<file path="config.mk">
export PLATFORM = ihp-sg13g2
export DESIGN_NAME = sr_drive_ctrl
export DESIGN_NICKNAME = d
export VERILOG_FILES = /design/src/rtl/sr_drive_ctrl.sv
export SDC_FILE = /design/constraint.sdc
export NUM_CORES = 1
export LEC_CHECK = 0
export ABC_AREA = 0
export BUFFER_PORTS_ARGS = -buffer_cell sg13g2_buf_2
export CAP_MARGIN = 20
export CORE_MARGIN = 20
export CORE_UTILIZATION = 34
export DETAILED_ROUTE_END_ITERATION = 7
export MAX_ROUTING_LAYER = Metal4
export SLEW_MARGIN = 20
export SYNTH_ARGS = -nofsm -noshare
export SYNTH_HDL_FRONTEND = slang
export SYNTH_SLANG_ARGS = --single-unit
</file>
<file path="constraint.sdc">
create_clock -name clk -period 1.2 [get_ports clk]
set_input_delay 0.12 -clock clk [delete_from_list [all_inputs] [get_ports clk]]
set_output_delay 0.12 -clock clk [all_outputs]
set_load 0.1 [all_outputs]
</file>
<file path="src/rtl/sr_drive_ctrl.sv">
// sr_drive_ctrl: synchronises and debounces raw set/clear requests and turns
// them into clean, mutually exclusive s/r pulses for a gated-NAND SR latch.
// Latency: a raw request first sampled at edge 0 drives s/r high after edge
// 2+DEBOUNCE+1. There is no backpressure. Requests that arrive while a pulse
// or gap is active wait in one pending bit per channel and are never dropped.
// Ports: clk/rst_n (async active-low); set_in/clr_in raw requests; q_fb latch
//   q feedback; s/r latch drives; busy; q_exp expected latch state;
//   conflict (1-cycle pulse); mismatch (sticky feedback error).
module sr_drive_ctrl #(
   parameter int DEBOUNCE = 4,
   parameter int PULSE_W  = 2,
   parameter int GAP_W    = 1
) (
   input  logic clk,
   input  logic rst_n,
   input  logic set_in,
   input  logic clr_in,
   input  logic q_fb,
   output logic s,
   output logic r,
   output logic busy,
   output logic q_exp,
   output logic conflict,
   output logic mismatch
);

   localparam int              CW       = $clog2(DEBOUNCE + 1);
   localparam logic [CW-1:0]   CNT_MAX  = CW'(DEBOUNCE);
   localparam logic [3:0]      PW_LAST  = 4'(PULSE_W - 1);
   localparam logic [3:0]      GAP_LAST = 4'(GAP_W - 1);

   typedef enum logic [1:0] {IDLE, DRIVE_S, DRIVE_R, GAP} state_t;

   logic [1:0]    set_sync, clr_sync;
   logic [CW-1:0] cnt_s, cnt_r;
   logic          lvl_s_d, lvl_r_d;
   logic          lvl_s, lvl_r, ev_s, ev_r;
   logic          pend_s, pend_r;
   state_t        state, state_nxt;
   logic [3:0]    tmr, tmr_nxt;
   logic          launch_s, launch_r, chk;

   // Two-flop synchronisers ahead of all other logic.
   always_ff @(posedge clk or negedge rst_n) begin
      if (!rst_n) begin
         set_sync <= 2'b00;
         clr_sync <= 2'b00;
      end else begin
         set_sync <= {set_sync[0], set_in};
         clr_sync <= {clr_sync[0], clr_in};
      end
   end

   // Debounce counters saturate at DEBOUNCE; any low sample restarts them.
   always_ff @(posedge clk or negedge rst_n) begin
      if (!rst_n) begin
         cnt_s   <= '0;
         cnt_r   <= '0;
         lvl_s_d <= 1'b0;
         lvl_r_d <= 1'b0;
      end else begin
         if (!set_sync[1])         cnt_s <= '0;
         else if (cnt_s != CNT_MAX) cnt_s <= cnt_s + CW'(1);
         if (!clr_sync[1])         cnt_r <= '0;
         else if (cnt_r != CNT_MAX) cnt_r <= cnt_r + CW'(1);
         lvl_s_d <= lvl_s;
         lvl_r_d <= lvl_r;
      end
   end

   assign lvl_s = (cnt_s == CNT_MAX);
   assign lvl_r = (cnt_r == CNT_MAX);
   assign ev_s  = lvl_s & ~lvl_s_d;
   assign ev_r  = lvl_r & ~lvl_r_d;

   // Command sequencer. tmr counts cycles spent in the current DRIVE/GAP state.
   always_comb begin
      state_nxt = state;
      tmr_nxt   = tmr;
      launch_s  = 1'b0;
      launch_r  = 1'b0;
      chk       = 1'b0;
      case (state)
         IDLE: begin
            // Clear wins over set when both are waiting.
            if (pend_r) begin
               state_nxt = DRIVE_R;
               launch_r  = 1'b1;
               tmr_nxt   = 4'd0;
            end else if (pend_s) begin
               state_nxt = DRIVE_S;
               launch_s  = 1'b1;
               tmr_nxt   = 4'd0;
            end
         end
         DRIVE_S, DRIVE_R: begin
            if (tmr == PW_LAST) begin
               state_nxt = GAP;
               tmr_nxt   = 4'd0;
            end else begin
               tmr_nxt = tmr + 4'd1;
            end
         end
         GAP: begin
            if (tmr == GAP_LAST) begin
               state_nxt = IDLE;
               tmr_nxt   = 4'd0;
               chk       = 1'b1;
            end else begin
               tmr_nxt = tmr + 4'd1;
            end
         end
         default: state_nxt = IDLE;
      endcase
   end

   always_ff @(posedge clk or negedge rst_n) begin
      if (!rst_n) begin
         state    <= IDLE;
         tmr      <= 4'd0;
         pend_s   <= 1'b0;
         pend_r   <= 1'b0;
         s        <= 1'b0;
         r        <= 1'b0;
         busy     <= 1'b0;
         q_exp    <= 1'b0;
         conflict <= 1'b0;
         mismatch <= 1'b0;
      end else begin
         state    <= state_nxt;
         tmr      <= tmr_nxt;
         // Launch clears first so an event in the launch cycle re-queues.
         pend_s   <= (pend_s & ~launch_s) | (ev_s & ~ev_r);
         pend_r   <= (pend_r & ~launch_r) | ev_r;
         // Outputs are registered from the next state so s/r never glitch.
         s        <= (state_nxt == DRIVE_S);
         r        <= (state_nxt == DRIVE_R);
         busy     <= (state_nxt != IDLE);
         conflict <= ev_s & ev_r;
         if (launch_s) q_exp <= 1'b1;
         if (launch_r) q_exp <= 1'b0;
         if (chk && (q_fb != q_exp)) mismatch <= 1'b1;
      end
   end

endmodule

</file>
## After elaboration in Yosys (flattened, before gate mapping)

Index checks and enable logic that the tools add are counted.

| operators by class | value |
|---|---|
| add/sub/neg operators | 3 |
| equal/unequal tests | 14 |
| multiplexer cells | 23 |
| bitwise logic cells | 13 |
| reduce and logical (&&, ||, !) cells | 6 |

Operators by type and width:

| cell | count |
|---|---|
| $mux W4 | 4 |
| $mux W3 | 4 |
| $pmux W4 S3 | 1 |
| $mux W1 | 9 |
| $ne A3 B3 Y1 const B | 3 |
| $mux W2 | 4 |
| $add A3 B1 Y3 const B | 2 |
| $and A1 B1 Y1 | 6 |
| $eq A2 B2 Y1 const B | 3 |
| $eq A3 B3 Y1 const B | 2 |
| $pmux W2 S3 | 1 |
| $not A1 Y1 | 5 |
| $add A4 B1 Y4 const B | 1 |
| $eq A2 B1 Y1 const B | 2 |
| $eq A4 B1 Y1 const B | 1 |
| $logic_not A4 Y1 | 1 |
| $ne A2 B1 Y1 const B | 2 |
| $reduce_bool A2 Y1 | 2 |
| $logic_not A2 Y1 | 1 |
| $or A1 B1 Y1 | 2 |
| $reduce_or A2 Y1 | 1 |
| $logic_and A1 B1 Y1 | 1 |
| $ne A1 B1 Y1 | 1 |

| storage, ports and cells | value |
|---|---|
| register bits | 26 |
| input port bits | 5 |
| output and inout port bits | 6 |

## Longest topological paths before layout

Gate-level depths: netlist (run 1).

| depth | value |
|---|---|
| depth in word-level cells | 6 |
| mapped depth | 4 |
| depth with buffers taken out | 3 |

## Worst setup path after synthesis (run 1)

OpenSTA, ideal clock, no wires.

| path | value |
|---|---|
| path type | reg2reg |
| start | register q_exp |
| end | register mismatch |
| setup time | 0.121 ns |
| arrival | 0.749 ns |
| required time | 1.079 ns |
| setup slack | 0.329 ns |
| cell stages (with the launch flop) | 3 |
| path buffers | 0 |
| clock period less this slack | 0.871 ns |
| path through | dfrbpq_1 -> xor2_1 -> a21o_1 |

| on the way | value |
|---|---|
| cells in the longest elaborated chain, start to end | 2 |

Ends and longest elaborated chain:

| what | RTL line | text |
|---|---|---|
| start, declared | 22 | `output logic q_exp,` |
| start signal, assigned | 126 | `q_exp <= 1'b0;` |
| start signal, assigned | 140 | `if (launch_s) q_exp <= 1'b1;` |
| start signal, assigned | 141 | `if (launch_r) q_exp <= 1'b0;` |
| $ne A1 B1 Y1 | 142 | `if (chk && (q_fb != q_exp)) mismatch <= 1'b1;` |
| $logic_and A1 B1 Y1 | 142 |  |
| end signal, assigned | 128 | `mismatch <= 1'b0;` |
| end signal, assigned | 142 |  |
| end, declared | 24 | `output logic mismatch` |

Every way passes these cells.
A chain may end at the register's enable or synchronous reset.

## Worst setup path in the final report (run 1)

| path | value |
|---|---|
| start | register tmr[1] |
| end | register mismatch |

| on the way | value |
|---|---|
| cells in the longest elaborated chain, start to end | 4 |

Ends and longest elaborated chain:

| what | RTL line | text |
|---|---|---|
| start, declared | 40 | `logic [3:0] tmr, tmr_nxt;` |
| start signal, assigned | 131 | `tmr <= tmr_nxt;` |
| $logic_not A4 Y1 | 105 | `if (tmr == GAP_LAST) begin` |
| $mux W1 | 105 |  |
| $mux W1 | 83 | `case (state)` |
| $logic_and A1 B1 Y1 | 142 |  |

Every way passes these cells.

==> results of run 1 <==
per-layer routing:
metal | vias to the layer above | global-route usage | share of wire
Metal1 | 398 | - | -
Metal2 | 329 | 0.0736 | 0.53
Metal3 | 13 | 0.0446 | 0.44
Metal4 | 0 | 0 | 0.022
Metal5 | - | - | 0
worst max-delay path, delay by kind of cell, from the launching register on:
kind	cells	cell delay [ps]
compound gates	1	110
flops	1	230
simple gates	2	430
registers in the layout, summed over array words and instances, names as in the netlist:
register and cells:
s 1, pend_s 1, tmr 4, cnt_s 3
clr_sync 2, set_sync 2, state 2, conflict 1
r 1, mismatch 1, lvl_s_d 1, lvl_r_d 1
pend_r 1, cnt_r 3, q_exp 1, busy 1
per-stage QoR:
step                      hold WS, ps  utilization  instances  cell area (um^2)
final                             164        0.402        120              2160
after detailed placement          189        0.381        111              2050
after global routing              153        0.402        120              2160
after global placement            185        0.381        111              2050
after CTS                       0.518        0.396        118              2130
after floorplan                   152            -         97              1940
where the power goes:
part,switching (W),internal (W),total [W]
combinational,0.000469,0.000217,0.000686
clock,0.000182,0.000159,0.000341
sequential,0.000121,0.00145,0.00157
placed cells by master (no fill, tap or decap), types with 2 or more instances in the layout:
cell type / n
xnor2_1: 3
dfrbpq_1: 26
nor3_1: 4
dlygate4sd3_1: 2
nor2_1: 8
nand3_1: 4
buf_4: 5
buf_1: 5
o21ai_1: 7
buf_2: 10
or2_1: 2
a21o_1: 3
nand4_1: 2
xor2_1: 2
inv_1: 14
a21oi_1: 8
nand2_1: 6
cells by family (layout without fill, tap and decap cells):
group                  after synthesis  count (layout)  share of synthesized area
AND/OR/NAND/NOR                     33              33                      0.160
AO/OA/AOI/OAI                       20              20                      0.103
buffers and inverters               13              36                     0.0412
XOR/XNOR                             5               5                     0.0375
flip-flops                          26              26                      0.658
worst max-delay path by stage:
stage                                      end  slack [ps]               start  cells after the start
after floorplan           mismatch$_DFFE_PN0P_         330   q_exp$_DFFE_PN0P_                      2
after global placement    mismatch$_DFFE_PN0P_         380  tmr[1]$_DFFE_PN0P_                      3
after detailed placement  mismatch$_DFFE_PN0P_         340  tmr[1]$_DFFE_PN0P_                      3
after CTS                 mismatch$_DFFE_PN0P_         310  tmr[1]$_DFFE_PN0P_                      3
after global routing      mismatch$_DFFE_PN0P_         270  tmr[1]$_DFFE_PN0P_                      3
final                     mismatch$_DFFE_PN0P_         310  tmr[1]$_DFFE_PN0P_                      3
cell type report:
class | count | share of cell area
sequential | 26 | 0.588
multi-input combinational | 58 | 0.269
timing repair buffer | 17 | 0.0738
clock buffer | 5 | 0.0335
inverter | 12 | 0.0302
clock inverter | 2 | 0.00503
==> flow_metrics.py, run 1 <==
metrics = {
    "placed_design": {
        "routabilityCongestion": 0.585,
        "io_buffers": 10,
        "dp_hpwl_um": 1920,
        "dp_worst_setup_slack_ps": 336,
    },
    "setup_path": {
        "critical_path.max_fanout": 6,
        "r2r_setup_slack_ps": 310,
        "cp.required_ps": 1280,
        "r2r-start": "tmr[1]$_DFFE_PN0P_",
        "r2r-end": "mismatch$_DFFE_PN0P_",
        "endpoint_kind": "register",
        "start_kind": "register",
        "criticalPathCategory": "register to register",
        "rr_worst_depth": 3,
        "cp.arrival_ps": 970,
        "crit_path_top_delay_cell": "and4_2",
        "crit_chain": "nor3_2 > and4_2 > a21o_1",
        "crit_path_max_incr_delay_ps": 250,
    },
    "timing": {
        "setup_ws_ps": 312,
        "hold_viol": 0,
        "finalCriticalPeriod_ps": 888,
        "setup_viol": 0,
        "tightest_slew_ps": 281,
        "timing.fmax_ghz": 1.13,
        "maxSlewViolCount": 0,
        "tns_ps": 0,
        "skew_ps": 2.85,
        "post-route-period-util": 0.740,
        "drv_fanout": 0,
        "max-slew-margin-rel": 0.888,
        "rsz0062_at_grt": "false",
    },
    "floorplan": {
        "num_io_pins": 11,
        "initial_core_util": 0.360,
        "die_y_um": 115,
        "taps": 0,
        "num_rows": 19,
        "dieArea_mm2": 0.0133,
        "coreArea_mm2": 0.00538,
        "die_w_um": 115,
    },
    "synthesis": {
        "synth.largest_area_cell": "dfrbpq_1",
        "yosysSeqAreaShare": 0.658,
        "yosys_warnings": 1,
        "synthCells": 97,
        "ys.flop_type": "dfrbpq_1",
        "ys_ff_latch": 26,
        "synthTopCellsByCount": "dfrbpq_1 (26), inv_1 (12), a21oi_1 (8), nor2_1 (8), o21ai_1 (7)",
        "synth_most_common_cell": "dfrbpq_1",
        "synth_top_area_share": 0.658,
        "syn_area_mm2": 0.00194,
        "yosysUniqueCellTypes": 23,
        "synth_nets": 102,
        "syn_avg_cell_area_um2": 20.0,
        "synth_area_leaders": "dfrbpq_1 (66%), a21oi_1 (3.7%), inv_1 (3.4%)",
    },
    "power": {
        "leakage_nw": 210,
        "power.density_mw_per_mm2": 1200,
        "vdd_ir_drop_max_mv": 3.54,
        "power_w": 0.00260,
    },
    "global_route": {
        "grt_pass1_wl_um": 4300,
        "grt_overflow": 0,
        "grt_pass1_vias": 746,
        "antenna_found_initial": 0,
        "track_usage": 0.0399,
        "grt_max_degree": 9,
    },
    "route": {
        "drc": 0,
        "drtAntennaViolNets": 0,
        "drt_first_pass_iters": 4,
        "drt-metal2-wl_um": 1350,
        "route.metal3.wl_um": 1120,
        "metal4_length_um": 56,
        "viasPerCell": 6.17,
        "first_iter_violations": 59,
        "wl_per_cell_um": 21.1,
        "drt-total-wl_um": 2530,
        "vias": 740,
    },
    "cells_and_area": {
        "nets": 125,
        "nFillCells": 328,
        "antenna_cells": 0,
        "drive_gt1_frac": 0.150,
        "area_growth_syn_to_layout_pct": 11.8,
        "seqCellArea_mm2": 0.00127,
        "multi_input_area_um2": 582,
    },
    "clock_network": {
        "cts_buffers": 5,
        "cts_tree": "built",
        "htreeDepth": 2,
        "cts_max_path_buffers": 2,
        "clock_latency_ps": 190,
        "ctsHoldBuffers": 0,
        "root_buffer": "buf_4",
        "cts_setup_buffers": 0,
        "cts_resized": 0,
        "clk_pin_slew_ps": 50,
        "clock-sinks": 26,
    },
    "job": {
        "maxCapViolCount": 0,
    },
    "outcome": {
        "status": "finished clean",
    },
    "hold_path": {
        "hold_path_class": "input pin to async pin",
    },
}
(Power assumes the default switching activity.)
==> run 2: changes to the inputs <==
--- a/config.mk
+++ b/config.mk
@@ -5,7 +5,7 @@
 export SDC_FILE = /design/constraint.sdc
 export NUM_CORES = 1
 export LEC_CHECK = 0
-export ABC_AREA = 0
+export ABC_AREA = 1
 export BUFFER_PORTS_ARGS = -buffer_cell sg13g2_buf_2
 export CAP_MARGIN = 20
 export CORE_MARGIN = 20
==> constraint.sdc (replaced) <==
create_clock -name clk -period 0.8 [get_ports clk]
set_input_delay 0.08 -clock clk [delete_from_list [all_inputs] [get_ports clk]]
set_output_delay 0.08 -clock clk [all_outputs]
set_load 0.1 [all_outputs]
==> flow_metrics.py, run 2 <==
metrics = {
    "outcome": {
        "status": "finished clean",
    },
    "cells_and_area": {
        "layout_commonest_cell": "dfrbpq_1",
        "mostFrequentLayoutCells": "dfrbpq_1 (21), inv_1 (16), buf_1 (12), o21ai_1 (11), buf_2 (11)",
        "top_register": "tmr",
        "drive_gt1_frac": 0.270,
        "final_area_mm2": 0.00228,
        "area_growth_syn_to_layout_pct": 17.3,
        "top_regs": "tmr: 4 flops, cnt_r: 3 flops, cnt_s: 3 flops",
        "multi_input_area_um2": 568,
        "largest_reg_flops": 4,
        "nets": 141,
        "antenna_cells": 0,
        "nFillCells": 335,
        "seqCellArea_mm2": 0.00128,
        "finalNonFillerCells": 137,
    },
    "timing": {
        "skew_ps": 3.81,
        "tightest_slew_ps": 221,
        "hold_viol": 0,
        "drv_fanout": 0,
        "setup_viol": 0,
        "maxSlewViolCount": 0,
        "setup_ws_ps": 9.17,
        "finalCriticalPeriod_ps": 791,
        "tns_ps": 0,
        "post-route-period-util": 0.989,
        "timing.fmax_ghz": 1.26,
        "max-slew-margin-rel": 0.912,
        "rsz0062_at_grt": "true",
    },
    "synthesis": {
        "ys.flop_type": "dfrbpq_1",
        "synthCells": 105,
        "synth_area_leaders": "dfrbpq_1 (65%), o21ai_1 (5.1%), inv_1 (4.5%)",
        "synth.largest_area_cell": "dfrbpq_1",
        "ys_ff_latch": 26,
        "synth_most_common_cell": "dfrbpq_1",
        "yosys_warnings": 1,
        "syn_avg_cell_area_um2": 18.5,
        "yosysUniqueCellTypes": 20,
        "synth_top_area_share": 0.654,
        "yosysSeqAreaShare": 0.654,
        "syn_area_mm2": 0.00195,
        "synthTopCellsByCount": "dfrbpq_1 (26), inv_1 (16), nand2_1 (11), o21ai_1 (11), a21oi_1 (7)",
        "synth_nets": 110,
    },
    "power": {
        "leakage_nw": 206,
        "vdd_ir_drop_max_mv": 7.95,
        "power.density_mw_per_mm2": 1790,
    },
    "global_route": {
        "grt_max_degree": 9,
        "grt_pass1_wl_um": 4230,
        "track_usage": 0.0402,
        "grt_overflow": 0,
        "grt_pass1_vias": 749,
        "antenna_found_initial": 0,
    },
    "floorplan": {
        "coreArea_mm2": 0.00541,
        "num_rows": 19,
        "die_w_um": 116,
        "taps": 0,
        "num_io_pins": 11,
        "die_y_um": 116,
        "initial_core_util": 0.360,
        "dieArea_mm2": 0.0134,
    },
    "route": {
        "vias": 777,
        "viasPerCell": 5.67,
        "wl_per_cell_um": 19.8,
        "drtAntennaViolNets": 0,
        "drt-metal2-wl_um": 1510,
        "first_iter_violations": 41,
        "route.metal3.wl_um": 1170,
        "drt-total-wl_um": 2720,
        "drt_first_pass_iters": 4,
        "drc": 0,
        "metal4_length_um": 42,
    },
    "clock_network": {
        "cts_buffers": 5,
        "cts_max_path_buffers": 2,
        "clock-sinks": 26,
        "htreeDepth": 2,
        "clk_pin_slew_ps": 50,
        "root_buffer": "buf_4",
        "cts_tree": "built",
        "clock_latency_ps": 190,
    },
    "setup_path": {
        "cp.required_ps": 870,
        "critical_path.max_fanout": 5,
        "crit_buf_inv": 2,
        "endpoint_kind": "register",
        "cpMostUsedCell": "nand2_2",
        "crit_path_top_delay_cell": "dfrbpq_2",
        "cp.arrival_ps": 870,
        "crit_path_max_incr_delay_ps": 220,
        "path_delay_family": "simple AND/OR/NAND/NOR gates",
        "start_kind": "register",
        "criticalPathCategory": "register to register",
        "crit_chain": "inv_8 > nand2_2 > inv_4 > nand3_1 > nand2_2 > nor2b_2",
    },
    "placed_design": {
        "dp_worst_setup_slack_ps": -5.29,
        "io_buffers": 10,
        "placedInstanceArea_mm2": 0.00209,
        "dp.cells": 122,
        "routabilityCongestion": 0.607,
        "dp_hpwl_um": 1980,
    },
    "hold_path": {
        "hold_path_class": "input pin to async pin",
    },
    "job": {
        "maxCapViolCount": 0,
    },
}
[run 2: cell types whose count changed after synthesis, moves of 3 or more]
cell	previous run	this run
inv_1	12	16
nand2_1	6	11
nand2_2	0	3
o21ai_1	7	11
[run 2: final cells by class]
| type | count | share of cell area |
|---|---|---|
| repair buffers | 24 | 0.0929 |
| inverters | 19 | 0.0572 |
| clock inverters | 2 | 0.00477 |
| clock buffers | 6 | 0.0349 |
| multi-input cells | 60 | 0.249 |
| flip-flops and latches | 26 | 0.562 |
[run 2: cells by family (layout without fill, tap and decap cells)]
kind of cell,count (synthesis),after routing,synth area share
simple gates,39,39,0.177
buf+inv,19,51,0.0652
flops,26,26,0.654
compound gates,20,20,0.0960
xor+xnor,1,1,0.00746
[run 2: per-layer routing]
| metal | vias to the layer above | GRT usage | part of all wire |
|---|---|---|---|
| Metal1 | 424 | - | - |
| Metal2 | 341 | 0.0729 | 0.56 |
| Metal3 | 12 | 0.0458 | 0.43 |
| Metal4 | 0 | 0 | 0.015 |
| Metal5 | - | - | 0 |
[run 2: final timing paths]
path	start	cells after the start	slack, ps	end
setup / recovery	state[0]$_DFF_PN0_	6	9	s$_DFF_PN0_
hold / removal	rst_n	1	100	set_sync[0]$_DFF_PN0_
setup reg to reg	state[0]$_DFF_PN0_	6	9	s$_DFF_PN0_
hold reg to reg	clr_sync[0]$_DFF_PN0_	0	200	clr_sync[1]$_DFF_PN0_
max in group asynchronous	rst_n	2	420	busy$_DFF_PN0_
min in group clk	q_fb	3	100	mismatch$_DFFE_PN0P_
[run 2: per-stage QoR]
| stage | total power [W] | utilization | hold WS (ps) |
|---|---|---|---|
| after floorplan | 0.00315 | - | 112 |
| after global placement | 0.00338 | 0.387 | 173 |
| after detailed placement | 0.00343 | 0.387 | 172 |
| after CTS | 0.00398 | 0.411 | 99.2 |
| after global routing | 0.00426 | 0.422 | 93.7 |
| final | 0.00408 | 0.422 | 100 |
[run 2: what timing repair did]
action | 4_1_cts | 5_1_grt
setup buffers | 0 | 6
pin swaps | 0 | 3
hold buffers | 2 | 0
setup endpoints to repair | 6 | 10
hold endpoints to repair | 2 | 0
resized for setup | 4 | 7
[run 2: power by group]
part,total [W],internal [W],switching (W)
clock network,0.000527,0.000253,0.000274
logic,0.00123,0.000422,0.000812
registers,0.00232,0.00217,0.000149
total,0.00408,0.00285,0.00123
==> run 3: changes to the inputs <==
--- a/config.mk
+++ b/config.mk
@@ -8,6 +8,7 @@
 export ABC_AREA = 1
 export BUFFER_PORTS_ARGS = -buffer_cell sg13g2_buf_2
 export CAP_MARGIN = 20
+export CORE_ASPECT_RATIO = 1.25
 export CORE_MARGIN = 20
 export CORE_UTILIZATION = 34
 export DETAILED_ROUTE_END_ITERATION = 7
==> flow_metrics.py, run 3 (same netlist as run 2, synthesis figures left out) <==
metrics = {
    "timing": {
        "setup_viol": 0,
        "max-slew-margin-rel": 0.912,
        "maxSlewViolCount": 0,
        "finalCriticalPeriod_ps": 799,
        "rsz0062_at_grt": "true",
        "tightest_slew_ps": 220,
        "setup_ws_ps": 1.18,
        "timing.fmax_ghz": 1.25,
        "hold_viol": 0,
        "skew_ps": 3.87,
        "drv_fanout": 0,
        "post-route-period-util": 0.999,
    },
    "clock_network": {
        "cts_tree": "built",
        "cts_buffers": 5,
        "clock-sinks": 26,
        "htreeDepth": 2,
        "clk_pin_slew_ps": 50,
        "root_buffer": "buf_4",
        "cts_max_path_buffers": 2,
        "clock_latency_ps": 190,
    },
    "global_route": {
        "grt_pass1_wl_um": 4260,
        "track_usage": 0.0412,
        "grt_pass1_vias": 756,
        "grt_max_degree": 9,
        "grt_overflow": 0,
        "antenna_found_initial": 0,
    },
    "floorplan": {
        "num_rows": 21,
        "coreArea_mm2": 0.00533,
        "taps": 0,
        "dieArea_mm2": 0.0134,
        "initial_core_util": 0.365,
        "die_y_um": 125,
        "die_w_um": 108,
        "num_io_pins": 11,
    },
    "setup_path": {
        "endpoint_kind": "register",
        "startpoint": "state[0]$_DFF_PN0_",
        "cp.required_ps": 870,
        "cp.arrival_ps": 870,
        "criticalPathCategory": "register to register",
        "critical_path.max_fanout": 5,
        "r2r_setup_slack_ps": 1,
        "start_kind": "register",
        "r2r-start": "state[0]$_DFF_PN0_",
    },
    "placed_design": {
        "placedInstanceArea_mm2": 0.00212,
        "io_buffers": 10,
        "dp_hpwl_um": 2030,
        "dp_worst_setup_slack_ps": -27.3,
        "routabilityCongestion": 0.577,
    },
    "cells_and_area": {
        "area_growth_syn_to_layout_pct": 17.3,
        "utilization": 0.428,
        "layout_commonest_cell": "dfrbpq_1",
        "mostFrequentLayoutCells": "dfrbpq_1 (21), inv_1 (17), buf_2 (12), o21ai_1 (11), buf_1 (11)",
        "final_area_mm2": 0.00228,
        "nets": 142,
        "top_register": "tmr",
        "drive_gt1_frac": 0.270,
        "top_regs": "tmr: 4 flops, cnt_r: 3 flops, cnt_s: 3 flops",
        "largest_reg_flops": 4,
        "antenna_cells": 0,
    },
    "power": {
        "leakage_nw": 201,
        "power_w": 0.00406,
        "power.density_mw_per_mm2": 1780,
        "vdd_ir_drop_max_mv": 10.3,
    },
    "route": {
        "drtAntennaViolNets": 0,
        "drt-total-wl_um": 2790,
        "vias": 780,
        "drc": 0,
        "first_iter_violations": 16,
        "wl_per_cell_um": 20.3,
        "viasPerCell": 5.69,
        "drt_first_pass_iters": 2,
    },
    "job": {
        "maxCapViolCount": 0,
    },
    "hold_path": {
        "holdCritStartpoint": "q_fb",
        "hold_path_class": "input pin to register",
    },
    "outcome": {
        "status": "finished clean",
    },
}
[run 3: cell types whose count changed in the layout (fill, tap and decap cells not counted)]
cell	previous run	this run
buf_1	12	11
buf_2	11	12
inv_1	16	17
inv_2	2	1
[run 3: critical path, cell delays in order, from the launching register on]
cell	delay, ps
dfrbpq_2	220
inv_8	30
nand2_2	100
inv_4	50
nand3_1	130
nand2_2	60
nor2b_2	100
[run 3: through the flow]
step | setup TNS [ps] | hold WS (ps) | instances
after floorplan | 0 | 112 | 105
after global placement | 0 | 172 | 125
after detailed placement | -85.4 | 171 | 125
after CTS | -32.5 | 115 | 134
after global routing | -112 | 117 | 137
final | 0 | 114 | 137
[run 3: area by class of cell]
cell class / count / area (um^2)
fillers: 327 / 3050
flip-flops and latches: 26 / 1280
multi-input cells: 60 / 568
repair buffers: 25 / 221
inverters: 19 / 129
clock buffers: 5 / 72.6
clock inverters: 2 / 10.9
[run 3: metal layers]
layer / global-route usage / routed length [um] / share of wire / vias to the layer above
Metal1: - / - / - / 425
Metal2: 0.0787 / 1650 / 0.59 / 349
Metal3: 0.0441 / 1120 / 0.40 / 6
Metal4: 0 / 18 / 0.0065 / 0
Metal5: - / 0 / 0 / -
[run 3: what timing repair did]
action / CTS / global route
setup buffers: 0 / 4
hold endpoints to repair: 2 / 0
endpoints found under the setup margin: 7 / 11
gates resized for setup: 3 / 7
pin swaps: 0 / 2
hold buffers: 2 / 0
[run 3: path summary, 6_finish.rpt]
kind                                         endpoint  cells past startpoint
worst max-delay path                      s$_DFF_PN0_                      6
worst min-delay path             mismatch$_DFFE_PN0P_                      3
worst max register to register            s$_DFF_PN0_                      6
worst min register to register  set_sync[1]$_DFF_PN0_                      0
max in group asynchronous        mismatch$_DFFE_PN0P_                      2
min in group asynchronous        cnt_s[1]$_DFFE_PN0P_                      1
[run 3: power breakdown]
part | internal [W] | switching [W]
clock | 0.000238 | 0.000265
sequential | 0.00217 | 0.000144
combinational | 0.000419 | 0.000823
